==> config.mk <==
export PLATFORM = asap7
export DESIGN_NAME = clock_ctrl
export DESIGN_NICKNAME = d
export VERILOG_FILES = /design/src/rtl/clock_pkg.sv /design/src/rtl/digit_counter.sv /design/src/rtl/clock_ctrl.sv
export SDC_FILE = /design/constraint.sdc
export NUM_CORES = 1
export LEC_CHECK = 0
export ABC_AREA = 1
export BUFFER_PORTS_ARGS = -buffer_cell BUFx3_ASAP7_75t_R
export CORE_UTILIZATION = 50
export CORNER = TC
export CTS_CLUSTER_SIZE = 28
export DETAILED_ROUTE_END_ITERATION = 12
export MAX_ROUTING_LAYER = M5
export PLACE_DENSITY = 0.84
export SETUP_SLACK_MARGIN = 50.0
export SLEW_MARGIN = 20
export SYNTH_ARGS = -nofsm -noshare
export SYNTH_HDL_FRONTEND = slang
export SYNTH_SLANG_ARGS = --single-unit
==> constraint.sdc <==
# times in ps, capacitances in fF
create_clock -name clk -period 265 [get_ports clk]
set_clock_uncertainty 20 [all_clocks]
set_input_delay 53 -clock clk [delete_from_list [all_inputs] [get_ports clk]]
set_output_delay 53 -clock clk [all_outputs]
set_load 1 [all_outputs]
==> src/rtl/clock_pkg.sv <==
// Shared definitions for the clock_ctrl slice: FSM states, mode encodings,
// digit moduli and a helper that turns the BCD hour digits into a binary value.
`timescale 1ns/1ps

package clock_pkg;

    localparam int DEC_MOD  = 10;
    localparam int TENS_MOD = 6;
    localparam int HOURS_24 = 24;
    localparam int HOURS_12 = 12;

    localparam logic [1:0] MODE_RUN      = 2'd0;
    localparam logic [1:0] MODE_SET_HOUR = 2'd1;
    localparam logic [1:0] MODE_SET_MIN  = 2'd2;

    typedef enum logic [1:0] {
        ST_RUN      = MODE_RUN,
        ST_SET_HOUR = MODE_SET_HOUR,
        ST_SET_MIN  = MODE_SET_MIN
    } state_t;

    function automatic logic [4:0] hour_value(input logic [1:0] tens, input logic [3:0] ones);
        return 5'(tens) * 5'(DEC_MOD) + 5'(ones);
    endfunction

endpackage

==> src/rtl/digit_counter.sv <==
// Single display digit: modulo-MOD counter with enable, synchronous clear to
// CLR_VAL and a carry-out that fires on the enabled wrap from MOD-1 to 0.
`timescale 1ns/1ps

module digit_counter #(
    parameter int               WIDTH   = 4,
    parameter int               MOD     = 10,
    parameter logic [WIDTH-1:0] RST_VAL = '0,
    parameter logic [WIDTH-1:0] CLR_VAL = '0
) (
    input  logic             clk,
    input  logic             rst,
    input  logic             i_en,
    input  logic             i_clr,
    output logic [WIDTH-1:0] o_q,
    output logic             o_carry
);

    localparam logic [WIDTH-1:0] LAST = WIDTH'(MOD - 1);

    logic [WIDTH-1:0] r_q;

    // NOTE: sequential state uses non-blocking assignments so every digit samples the pre-edge carries.
    always_ff @(posedge clk or negedge rst) begin
        if (!rst) begin
            r_q <= RST_VAL;
        end else if (i_clr) begin
            r_q <= CLR_VAL;
        end else if (i_en) begin
            r_q <= (r_q == LAST) ? '0 : r_q + WIDTH'(1);
        end
    end

    assign o_q     = r_q;
    assign o_carry = i_en && (r_q == LAST);

endmodule

==> src/rtl/clock_ctrl.sv <==
// HH:MM:SS BCD clock with RUN / SET_HOUR / SET_MIN modes and a set-mode blink strobe.
// Define CLOCK_CTRL_12H_EN for a 1..12 hour display that resets to 12:00:00.
`timescale 1ns/1ps

module clock_ctrl
    import clock_pkg::*;
#(
    parameter int BLINK_TICKS = 1
) (
    input  logic       clk,
    input  logic       rst,
    input  logic       tick_1hz,
    input  logic       btn_mode,
    input  logic       btn_inc,
    output logic [3:0] sec_ones,
    output logic [2:0] sec_tens,
    output logic [3:0] min_ones,
    output logic [2:0] min_tens,
    output logic [3:0] hour_ones,
    output logic [1:0] hour_tens,
    output logic [1:0] mode,
    output logic       blink
);

`ifdef CLOCK_CTRL_12H_EN
    localparam logic [4:0] HOUR_LAST      = 5'(HOURS_12);
    localparam int         HOUR_TENS_MOD  = HOURS_12 / DEC_MOD + 1;
    localparam logic [1:0] HOUR_TENS_INIT = 2'd1;
    localparam logic [3:0] HOUR_ONES_INIT = 4'd2;
    localparam logic [3:0] HOUR_ONES_WRAP = 4'd1;
`else
    localparam logic [4:0] HOUR_LAST      = 5'(HOURS_24 - 1);
    localparam int         HOUR_TENS_MOD  = (HOURS_24 - 1) / DEC_MOD + 1;
    localparam logic [1:0] HOUR_TENS_INIT = 2'd0;
    localparam logic [3:0] HOUR_ONES_INIT = 4'd0;
    localparam logic [3:0] HOUR_ONES_WRAP = 4'd0;
`endif

    localparam logic [3:0] BLINK_LAST = 4'(BLINK_TICKS - 1);

    state_t     r_state;
    logic       r_armed;
    logic       r_mode_d;
    logic       r_inc_d;
    logic       r_blink;
    logic [3:0] r_blink_cnt;

    logic w_run, w_set_hour, w_set_min;
    logic w_mode_edge, w_inc_edge;
    logic w_so_carry, w_st_carry, w_mo_carry, w_mt_carry, w_ho_carry, w_ht_carry;
    logic w_sec_en, w_sec_clr, w_min_en, w_hour_step, w_hour_wrap;

    // r_armed stays low for the first edge after reset so a button held through reset is not seen as a press.
    assign w_mode_edge = r_armed && btn_mode && !r_mode_d;
    assign w_inc_edge  = r_armed && btn_inc  && !r_inc_d;

    assign w_run      = (r_state == ST_RUN);
    assign w_set_hour = (r_state == ST_SET_HOUR);
    assign w_set_min  = (r_state == ST_SET_MIN);

    assign w_sec_en    = w_run && tick_1hz;
    assign w_sec_clr   = w_set_min && w_mode_edge;
    assign w_min_en    = (w_run && w_st_carry) || (w_set_min && w_inc_edge);
    assign w_hour_step = (w_run && w_mt_carry) || (w_set_hour && w_inc_edge);
    // The tens carry is unreachable with legal digits; folding it in keeps a corrupted hour recoverable.
    assign w_hour_wrap = (w_hour_step && (hour_value(hour_tens, hour_ones) == HOUR_LAST)) || w_ht_carry;

    digit_counter #(.WIDTH(4), .MOD(DEC_MOD)) u_sec_ones (
        .clk(clk), .rst(rst), .i_en(w_sec_en), .i_clr(w_sec_clr),
        .o_q(sec_ones), .o_carry(w_so_carry)
    );

    digit_counter #(.WIDTH(3), .MOD(TENS_MOD)) u_sec_tens (
        .clk(clk), .rst(rst), .i_en(w_so_carry), .i_clr(w_sec_clr),
        .o_q(sec_tens), .o_carry(w_st_carry)
    );

    digit_counter #(.WIDTH(4), .MOD(DEC_MOD)) u_min_ones (
        .clk(clk), .rst(rst), .i_en(w_min_en), .i_clr(1'b0),
        .o_q(min_ones), .o_carry(w_mo_carry)
    );

    digit_counter #(.WIDTH(3), .MOD(TENS_MOD)) u_min_tens (
        .clk(clk), .rst(rst), .i_en(w_mo_carry), .i_clr(1'b0),
        .o_q(min_tens), .o_carry(w_mt_carry)
    );

    digit_counter #(.WIDTH(4), .MOD(DEC_MOD), .RST_VAL(HOUR_ONES_INIT), .CLR_VAL(HOUR_ONES_WRAP)) u_hour_ones (
        .clk(clk), .rst(rst), .i_en(w_hour_step), .i_clr(w_hour_wrap),
        .o_q(hour_ones), .o_carry(w_ho_carry)
    );

    digit_counter #(.WIDTH(2), .MOD(HOUR_TENS_MOD), .RST_VAL(HOUR_TENS_INIT)) u_hour_tens (
        .clk(clk), .rst(rst), .i_en(w_ho_carry), .i_clr(w_hour_wrap),
        .o_q(hour_tens), .o_carry(w_ht_carry)
    );

    always_ff @(posedge clk or negedge rst) begin
        if (!rst) begin
            r_state     <= ST_RUN;
            r_armed     <= 1'b0;
            r_mode_d    <= 1'b0;
            r_inc_d     <= 1'b0;
            r_blink     <= 1'b0;
            r_blink_cnt <= '0;
        end else begin
            r_armed  <= 1'b1;
            r_mode_d <= btn_mode;
            r_inc_d  <= btn_inc;
            if (w_mode_edge) begin
                case (r_state)
                    ST_RUN:      r_state <= ST_SET_HOUR;
                    ST_SET_HOUR: r_state <= ST_SET_MIN;
                    default:     r_state <= ST_RUN;
                endcase
                r_blink     <= 1'b0;
                r_blink_cnt <= '0;
            end else if (w_run) begin
                r_blink     <= 1'b0;
                r_blink_cnt <= '0;
            end else if (tick_1hz) begin
                if (r_blink_cnt == BLINK_LAST) begin
                    r_blink_cnt <= '0;
                    r_blink     <= !r_blink;
                end else begin
                    r_blink_cnt <= r_blink_cnt + 4'd1;
                end
            end
        end
    end

    assign mode  = r_state;
    assign blink = r_blink;

endmodule
==> flow_metrics.py, run 1 <==
metrics = {
    "synthesis": {
        "async_flop_share_pct": 100,
        "synth-seq-area-share_pct": 43.4,
        "synth_cell_types": 32,
        "ys_ff_latch": 30,
        "syn_inst": 190,
        "syn_avg_cell_area_sq_um": 0.138,
        "synthFlopType": "DFFASRHQNx1",
        "yosys_warnings": 1,
        "synthesis.area_sq_um": 26.2,
    },
    "pwr": {
        "power_density_nw_per_um2": 18100,
        "leakage_uw": 0.0396,
        "peakVddDrop_uv": 5110,
        "finalPower_uw": 744,
    },
    "floorplan": {
        "io_pins": 28,
        "die-width_um": 9.24,
        "dieHeight_um": 9.24,
        "die_area_sq_um": 85.4,
        "core.rowCount": 26,
        "coreArea_sq_um": 50.4,
        "initial_core_util_pct": 52.0,
    },
    "setup_path": {
        "r2r_cells": 11,
        "crit_cells": 11,
        "crit_chain": "BUFx6f -> INVx6 -> NOR2x2 -> INVx2 -> NOR2x2 -> INVx2 -> OAI21x1 -> NAND3x1 -> AOI21x1 -> XOR2x2 -> NOR2x1",
        "end_kind": "register",
        "worstSetupPathType": "register to register",
        "crit_buf_inv": 4,
        "crit_fanout": 4,
        "required_ps": 277,
        "cpLargestDelayFamily": "flip-flops",
        "slowest_stage": "DFFASRHQNx1",
        "worstSetupStartpointType": "register",
        "arrival_ps": 293,
        "critical-path-max-stage-delay_ps": 67,
    },
    "finish": {
        "most-common-layout-cells": "BUFx3 (78), TIEHIx1 (31), DFFASRHQNx1 (30)",
        "fin_nets": 335,
        "antennaDiodeCount": 0,
        "area_growth_pct": 56.4,
        "mostFrequentLayoutCell": "BUFx3",
        "fillers": 213,
        "drive_gt1_share_pct": 53.0,
    },
    "global_route": {
        "grt_pass1_vias": 2066,
        "grt_pass1_wl_um": 864,
        "track_usage_pct": 10.2,
        "grt_start_max_net_pins": 31,
        "overflow": 0,
    },
    "timing": {
        "finalHoldViolCount": 0,
        "fmax_mhz": 3560,
        "rsz0062_at_grt": "yes",
        "fin_crit_sh_pct": 106,
        "finalSetupViolCount": 15,
        "slew_headroom_pct": 69.6,
        "period_needed_ps": 281,
        "setup_ws_ps": -16.1,
        "finalMaxSlewViolations": 0,
        "worst_pin_slew_ps": 97.3,
    },
    "status": {
        "violations": "setup timing",
        "status": "finished with violations",
    },
    "cts": {
        "path_clk_slew_ps": 30,
        "clock_latency_ps": 50,
        "cts_sinks": 30,
        "cts_buffers": 5,
        "root_buffer": "BUFx2",
        "h-tree-depth": 2,
        "cts_tree": "built",
        "clock_path_buffers": 2,
    },
    "placed_design": {
        "place.gp.congestion": 0.613,
        "hpwlAfterDp_um": 377,
        "io_buffers": 27,
        "pre_cts_ws_ps": -15.9,
    },
    "route": {
        "finalWirelength_um": 546,
        "ant_nets": 0,
        "vias": 2086,
        "vias_per_cell": 5.46,
        "drc": 0,
        "first_pass_iters": 3,
        "drtIter0Drc": 18,
        "wire_per_inst_um": 1.43,
    },
    "min_path": {
        "holdCritPathClass": "input port to async pin",
    },
    "flow_run": {
        "cap_violations": 0,
    },
}
[synthesized netlist by cell type (2+ instances only)]
| cell type | instances | area [sq um] |
|---|---|---|
| INVx1 | 35 | 1.53 |
| DFFASRHQNx1 | 30 | 11.4 |
| NOR2x1 | 18 | 1.57 |
| NAND2x1 | 17 | 1.49 |
| AND3x1 | 15 | 1.31 |
| XOR2x2 | 10 | 1.60 |
| AO21x1 | 9 | 0.787 |
| OAI21x1 | 9 | 1.05 |
| AND2x2 | 6 | 0.525 |
| INVx2 | 5 | 0.292 |
| NOR2x2 | 4 | 0.583 |
| OA21x2 | 4 | 0.408 |
| AOI21x1 | 3 | 0.350 |
| NAND3x1 | 3 | 0.481 |
| OR3x1 | 3 | 0.262 |
| AND4x1 | 2 | 0.204 |
| INVx3 | 2 | 0.146 |
[power by group]
group / internal [uW] / leakage, uW / switching (uW)
Clock: 50.7 / 0.000955 / 45.7
Combinational: 269 / 0.0337 / 189
Sequential: 160 / 0.00500 / 29.4
[worst paths after layout]
check,startpoint,end,slack (ps)
max,mode[0],u_hour_ones.o_q[2],-16
min,rst,u_min_ones.o_q[2],0.8
max reg2reg,mode[0],u_hour_ones.o_q[2],-16
min reg2reg,blink,blink,50
max in group asynchronous,rst,u_hour_tens.o_q[1],190
min in group clk,btn_mode,r_mode_d,15
[worst reg2reg max path: stages, from the launching register on]
cell and delay (ps):
DFFASRHQNx1 67, BUFx6f 27, INVx6 9, NOR2x2 10, INVx2 11, NOR2x2 13
INVx2 11, OAI21x1 18, NAND3x1 26, AOI21x1 14, XOR2x2 29, NOR2x1 11
[timing repair]
action | CTS | global route
resized for setup | 38 | 10
setup buffers | 28 | 8
hold buffers | 5 | 0
gates cloned | 0 | 0
pin swaps | 13 | 6
setup endpoints to repair | 48 | 49
hold endpoints to repair | 32 | 0
[logic make-up after synthesis]
logic type | after synthesis | synth area share (%)
and+or+nand+nor | 74 | 28.7
buffers and inverters | 44 | 8.50
AOI/OAI and AO/OA | 31 | 13.1
DFF | 30 | 43.4
xor gates and xnor gates | 10 | 6.11
other | 1 | 0.167
[stage by stage]
step | setup TNS [ps] | instance area [sq um] | hold WS [ps] | utilization, % | std cells
global route | -329 | 41.0 | 1.86 | 81.4 | 382
CTS | -168 | 39.9 | 4.31 | 79.1 | 374
detailed placement | -131 | 34.8 | 38.4 | 69.0 | 334
global placement | -42.2 | 34.8 | 38.2 | 69.0 | 334
finish | -172 | 41.0 | 0.759 | 81.4 | 382
floorplan | -182 | 27.7 | 11.8 | - | 220
[routing by layer]
layer | vias to the layer above | wire length (um) | GRT usage, %
M2 | 1126 | 191 | 15.7
M6 | 0 | 0 | -
M7 | - | 0 | -
M5 | 0 | 13 | 2.27
M3 | 104 | 301 | 17.6
M4 | 16 | 40 | 2.36
M1 | 840 | - | -
[final cells by class]
cell class / instances / area [sq um] / share of cell area (%)
Clock buffer: 7 / 0.773 / 1.88
Multi-Input combinational cell: 115 / 13.2 / 32.2
Tie cell: 31 / 1.36 / 3.30
Sequential cell: 30 / 11.4 / 27.7
Tap cell: 52 / 1.52 / 3.70
Timing Repair Buffer: 104 / 10.4 / 25.3
Inverter: 43 / 2.42 / 5.90
[registers in the layout, summed over array words and instances (netlist names)]
name / cells
r_blink_cnt: 4
u_hour_ones.o_q: 4
u_min_ones.o_q: 4
u_sec_ones.o_q: 4
u_min_tens.o_q: 3
u_sec_tens.o_q: 3
mode: 2
u_hour_tens.o_q: 2
blink: 1
r_armed: 1
r_inc_d: 1
r_mode_d: 1
(Power assumes the default switching activity.)
==> run 2, diff against run 1 <==
--- a/config.mk
+++ b/config.mk
@@ -5,14 +5,14 @@
 export SDC_FILE = /design/constraint.sdc
 export NUM_CORES = 1
 export LEC_CHECK = 0
-export ABC_AREA = 1
+export ABC_AREA = 0
 export BUFFER_PORTS_ARGS = -buffer_cell BUFx3_ASAP7_75t_R
 export CORE_UTILIZATION = 50
 export CORNER = TC
 export CTS_CLUSTER_SIZE = 28
 export DETAILED_ROUTE_END_ITERATION = 12
 export MAX_ROUTING_LAYER = M5
-export PLACE_DENSITY = 0.84
+export PLACE_DENSITY = 0.85
 export SETUP_SLACK_MARGIN = 50.0
 export SLEW_MARGIN = 20
 export SYNTH_ARGS = -nofsm -noshare
==> flow_metrics.py, run 2 <==
metrics = {
    "status": {
        "status": "finished with violations",
        "violations": "setup timing",
    },
    "synthesis": {
        "synth_top_area_cell": "DFFASRHQNx1",
        "ys_ff_latch": 30,
        "synth-seq-area-share_pct": 49.1,
        "syn_avg_cell_area_sq_um": 0.142,
        "syn_inst": 163,
        "synth_commonest_cells": "DFFASRHQNx1 (30), INVx1 (30), AND3x1 (15), NAND2x1 (11), AO21x1 (10)",
        "synth_area_leaders": "DFFASRHQNx1 (49%), AND3x1 (5.7%), INVx1 (5.7%), NAND2x1 (4.2%), AO21x1 (3.8%)",
        "yosys_warnings": 1,
        "synthFlopType": "DFFASRHQNx1",
        "synth_top_area_share_pct": 49.1,
        "async_flop_share_pct": 100,
        "synthesis.area_sq_um": 23.2,
        "synth_cell_types": 27,
    },
    "route": {
        "drtIter0Drc": 43,
        "first_pass_iters": 3,
        "finalWirelength_um": 690,
        "ant_nets": 0,
        "drc": 0,
        "wl_m3_um": 377,
        "dr_wl_m4_um": 77,
        "vias": 2322,
        "wire_per_inst_um": 1.94,
        "drt-m2-wl_um": 221,
        "vias_per_cell": 6.54,
    },
    "placed_design": {
        "hpwlAfterDp_um": 346,
        "place_inst": 299,
        "place_area_sq_um": 30.9,
        "place.gp.congestion": 0.569,
        "io_buffers": 27,
    },
    "setup_path": {
        "arrival_ps": 327,
        "worstSetupStartpointType": "register",
        "crit_fanout": 6,
        "required_ps": 285,
        "r2r_cells": 6,
        "worstSetupPathType": "register to register",
        "end_kind": "register",
        "reg2reg_slack_ps": -42,
    },
    "finish": {
        "fin_nets": 311,
        "fillers": 136,
        "register_area_sq_um": 11.4,
        "instances_no_fill": 355,
        "area_growth_pct": 63.6,
        "final_util_pct": 86.6,
        "most-common-layout-cells": "BUFx3 (79), TIEHIx1 (31), DFFASRHQNx1 (30)",
        "multi_input_area_sq_um": 10.5,
        "antennaDiodeCount": 0,
        "fin_area_sq_um": 37.9,
        "drive_gt1_share_pct": 53.1,
        "mostFrequentLayoutCell": "BUFx3",
    },
    "cts": {
        "cts_buffers": 5,
        "clock_latency_ps": 52,
        "cts_tree": "built",
        "root_buffer": "BUFx2",
        "h-tree-depth": 2,
        "cts_sinks": 30,
        "path_clk_slew_ps": 33,
        "clock_path_buffers": 2,
    },
    "timing": {
        "period_needed_ps": 307,
        "slew_headroom_pct": 69.4,
        "rsz0062_at_grt": "yes",
        "finalSetupViolCount": 20,
        "setup_ws_ps": -41.6,
        "finalMaxSlewViolations": 0,
        "fmax_mhz": 3260,
        "fin_crit_sh_pct": 116,
        "worst_pin_slew_ps": 97.8,
        "finalHoldViolCount": 0,
    },
    "pwr": {
        "power_density_nw_per_um2": 21000,
        "peakVddDrop_uv": 4770,
        "leakage_uw": 0.0358,
    },
    "floorplan": {
        "core.rowCount": 24,
        "dieHeight_um": 8.81,
        "initial_core_util_pct": 53.0,
        "io_pins": 28,
        "die_area_sq_um": 77.5,
        "die-width_um": 8.81,
        "coreArea_sq_um": 43.7,
    },
    "global_route": {
        "grt_start_max_net_pins": 31,
        "overflow": 0,
        "track_usage_pct": 12.1,
        "grt_pass1_vias": 1915,
        "grt_pass1_wl_um": 906,
    },
    "min_path": {
        "holdCritPathClass": "input port to register",
        "hold_depth": 3,
    },
    "flow_run": {
        "cap_violations": 0,
    },
}
[run 2: path summary, 6_finish.rpt]
kind	start	endpoint
max	mode[1]	u_hour_ones.o_q[1]
min	btn_mode	r_mode_d
max reg2reg	mode[1]	u_hour_ones.o_q[1]
min reg2reg	r_blink_cnt[2]	r_blink_cnt[2]
max in group asynchronous	rst	u_sec_ones.o_q[2]
min in group asynchronous	rst	u_hour_ones.o_q[0]
[run 2: cell type report]
class	count	area share, %
flip-flops and latches	30	30.0
repair buffers	108	28.2
multi-input cells	98	27.7
inverters	32	4.58
well taps	48	3.69
tie cells	31	3.58
clock buffers	8	2.15
[run 2: stage by stage]
step                setup TNS, ps  power (uW)  hold WS [ps]  setup slack (ps)
floorplan                    -523         376          11.8             -73.9
global placement             -271         521          38.2             -36.6
detailed placement           -317         526          38.6             -39.7
CTS                          -325         721          2.94             -32.6
global route                 -608         817          8.67             -47.5
finish                       -502         798          11.2             -41.6
[run 2: kinds of logic after synthesis]
group           after synthesis  share of synthesized area [%]
xor+xnor                      6                           4.15
buf+inv                      34                           7.43
simple gates                 65                           27.1
compound gates               27                           12.1
other cells                   1                          0.189
flops                        30                           49.1
[run 2: timing repair]
item                       CTS  global route
hold endpoints to repair    32             1
cloned                       0             0
setup endpoints to repair   47            48
resized for setup           38            15
setup buffers               23            19
hold buffers                 5             1
pin swaps                   13            11
[run 2: routing by layer]
layer / track usage, % / up-vias / part of all wire, %
M4: 2.36 / 24 / 11
M6: - / 0 / 0
M1: - / 799 / -
M2: 19.5 / 1255 / 32
M5: 3.03 / 0 / 2.0
M7: - / - / 0
M3: 19.8 / 244 / 55
[run 2: critical path: stages, from the launching register on]
cell         delay, ps
DFFASRHQNx1         79
BUFx3               32
OR5x1               41
OA21x2              25
OAI21x1             30
AND5x1              46
AO21x2              20
[run 2: power by group]
| part | switching (uW) | internal (uW) | total, uW |
|---|---|---|---|
| sequential | 34.0 | 172 | 206 |
| combinational | 199 | 293 | 492 |
| clock | 47.9 | 51.1 | 99.0 |
==> run 3, diff against run 2 <==
--- a/config.mk
+++ b/config.mk
@@ -9,6 +9,7 @@
 export BUFFER_PORTS_ARGS = -buffer_cell BUFx3_ASAP7_75t_R
 export CORE_UTILIZATION = 50
 export CORNER = TC
+export CTS_BUF_LIST = BUFx4_ASAP7_75t_R
 export CTS_CLUSTER_SIZE = 28
 export DETAILED_ROUTE_END_ITERATION = 12
 export MAX_ROUTING_LAYER = M5
==> flow_metrics.py, run 3 (synthesized netlist as in run 2, its figures left out) <==
metrics = {
    "floorplan": {
        "coreArea_sq_um": 43.7,
        "die-width_um": 8.81,
        "core.rowCount": 24,
        "initial_core_util_pct": 53.0,
        "dieHeight_um": 8.81,
        "die_area_sq_um": 77.5,
        "io_pins": 28,
    },
    "finish": {
        "most-common-layout-cells": "BUFx3 (80), TIEHIx1 (31), DFFASRHQNx1 (30)",
        "area_growth_pct": 64.3,
        "register_area_sq_um": 11.4,
        "fin_nets": 312,
        "drive_gt1_share_pct": 53.2,
        "fillers": 130,
        "multi_input_area_sq_um": 10.5,
        "instances_no_fill": 356,
        "antennaDiodeCount": 0,
        "mostFrequentLayoutCell": "BUFx3",
    },
    "pwr": {
        "p_int_uw": 514,
        "p_sw_share_pct": 35.7,
        "combPwrFrac_pct": 62.8,
        "p_seq_share_pct": 25.9,
        "clkPwrFrac_pct": 11.3,
        "power_density_nw_per_um2": 21000,
        "peakVddDrop_uv": 4360,
        "leakage_uw": 0.0363,
        "power_switching_uw": 286,
    },
    "timing": {
        "finalSetupTns_ps": -509,
        "rsz0062_at_grt": "yes",
        "slew_headroom_pct": 71.7,
        "finalMaxSlewViolations": 0,
        "period_needed_ps": 305,
        "fmax_mhz": 3270,
        "finalSetupViolCount": 20,
        "finalHoldViolCount": 0,
        "worst_pin_slew_ps": 90.5,
        "setup_ws_ps": -40.3,
        "fin_crit_sh_pct": 115,
    },
    "setup_path": {
        "worstSetupStartpointType": "register",
        "crit_chain": "NAND3x2 -> OR5x1 -> OA21x2 -> OAI21x1 -> AND5x1 -> AO21x2",
        "critical-path-max-stage-delay_ps": 77,
        "end_kind": "register",
        "required_ps": 284,
        "r2r_start": "mode[0]",
        "slowest_stage": "DFFASRHQNx1",
        "reg2reg_slack_ps": -40,
        "worstSetupPathType": "register to register",
        "crit_fanout": 5,
        "timing.rr.end": "u_hour_ones.o_q[1]",
        "arrival_ps": 324,
        "r2r_cells": 6,
    },
    "cts": {
        "root_buffer": "BUFx4",
        "clock_latency_ps": 55,
        "path_clk_slew_ps": 21,
        "cts_sinks": 30,
        "cts_tree": "built",
        "h-tree-depth": 2,
        "cts_buffers": 5,
        "clock_path_buffers": 2,
    },
    "status": {
        "violations": "setup timing",
        "status": "finished with violations",
    },
    "global_route": {
        "overflow": 0,
        "grt_pass1_wl_um": 978,
        "track_usage_pct": 13.2,
        "grt_start_max_net_pins": 31,
        "grt_pass1_vias": 2028,
    },
    "route": {
        "wire_per_inst_um": 2.08,
        "drtIter0Drc": 56,
        "first_pass_iters": 4,
        "finalWirelength_um": 742,
        "ant_nets": 0,
        "vias_per_cell": 6.60,
        "vias": 2350,
        "drc": 0,
    },
    "placed_design": {
        "hpwlAfterDp_um": 346,
        "place.gp.congestion": 0.569,
        "place_inst": 299,
        "io_buffers": 27,
    },
    "min_path": {
        "holdCritPathClass": "input port to async pin",
    },
    "flow_run": {
        "cap_violations": 0,
    },
}
-- run 3: cell types whose count changed in the layout (fill, tap and decap cells not counted) --
cell | before | now
INVx1 | 15 | 14
BUFx10 | 1 | 0
INVx4 | 1 | 3
INVx2 | 12 | 14
NAND2x1 | 8 | 9
INVx3 | 4 | 3
NAND2x2 | 3 | 2
BUFx2 | 12 | 5
BUFx6f | 23 | 24
BUFx3 | 79 | 80
OR2x6 | 0 | 1
BUFx8 | 1 | 0
OR2x2 | 4 | 3
BUFx4 | 0 | 6
-- run 3: what timing repair did --
action	in CTS	in global routing
gates resized for setup	40	17
hold endpoints to repair	32	0
pin swaps	12	11
setup buffers	28	16
setup endpoints to repair	47	49
cloned	0	0
hold buffers	5	0
-- run 3: per-stage QoR --
stage	hold WS, ps	util [%]	total power, uW	setup WS, ps	instance area, sq um
finish	1.07	87.0	800	-40.3	38.1
global route	1.56	87.0	818	-43.6	38.1
CTS	2.73	81.9	720	-30.6	35.8
detailed placement	38.6	70.6	526	-39.7	30.9
global placement	38.2	70.6	521	-36.6	30.9
floorplan	11.8	-	376	-73.9	24.5
-- run 3: worst max path at each step --
stage | startpoint | end | slack, ps | cells after the start
2_1_floorplan | mode[1] | u_hour_ones.o_q[1] | -74 | 8
3_5_place_dp | tick_1hz | u_hour_ones.o_q[1] | -40 | 7
6_report | mode[0] | u_hour_ones.o_q[1] | -40 | 6
3_3_place_gp | mode[1] | u_hour_ones.o_q[1] | -37 | 6
5_1_grt | mode[0] | u_hour_ones.o_q[1] | -44 | 6
4_1_cts | mode[0] | u_hour_ones.o_q[1] | -31 | 6
-- run 3: per-layer routing --
| metal | part of all wire, % | track usage (%) | routed length, um | vias to the layer above |
|---|---|---|---|---|
| M3 | 52 | 22.2 | 388 | 232 |
| M1 | - | - | - | 801 |
| M4 | 12 | 2.47 | 90 | 27 |
| M5 | 3.2 | 3.54 | 24 | 0 |
| M7 | 0 | - | 0 | - |
| M2 | 32 | 20.8 | 239 | 1290 |
| M6 | 0 | - | 0 | 0 |
-- run 3: critical path, delay by kind of cell (launching register included) --
family	cells	cell delay (ps)
and+or+nand+nor	3	110
AOI/OAI and AO/OA	3	81
DFF	1	77
-- run 3: layout make-up --
type | count | share of cell area, %
Sequential cell | 30 | 29.9
Timing Repair Buffer | 109 | 28.5
Multi-Input combinational cell | 98 | 27.7
Inverter | 32 | 4.71
Tap cell | 48 | 3.68
Tie cell | 31 | 3.56
Clock buffer | 6 | 1.61
Clock inverter | 2 | 0.307
-- run 3: power groups by stage --
stage | combinational, uW | clock [uW] | sequential, uW
after floorplan | 158 | 0 | 218
after detailed placement | 318 | 0 | 207
after global routing | 516 | 92.8 | 209
after global placement | 314 | 0 | 206
after CTS | 428 | 88.4 | 203
final | 503 | 90.6 | 207
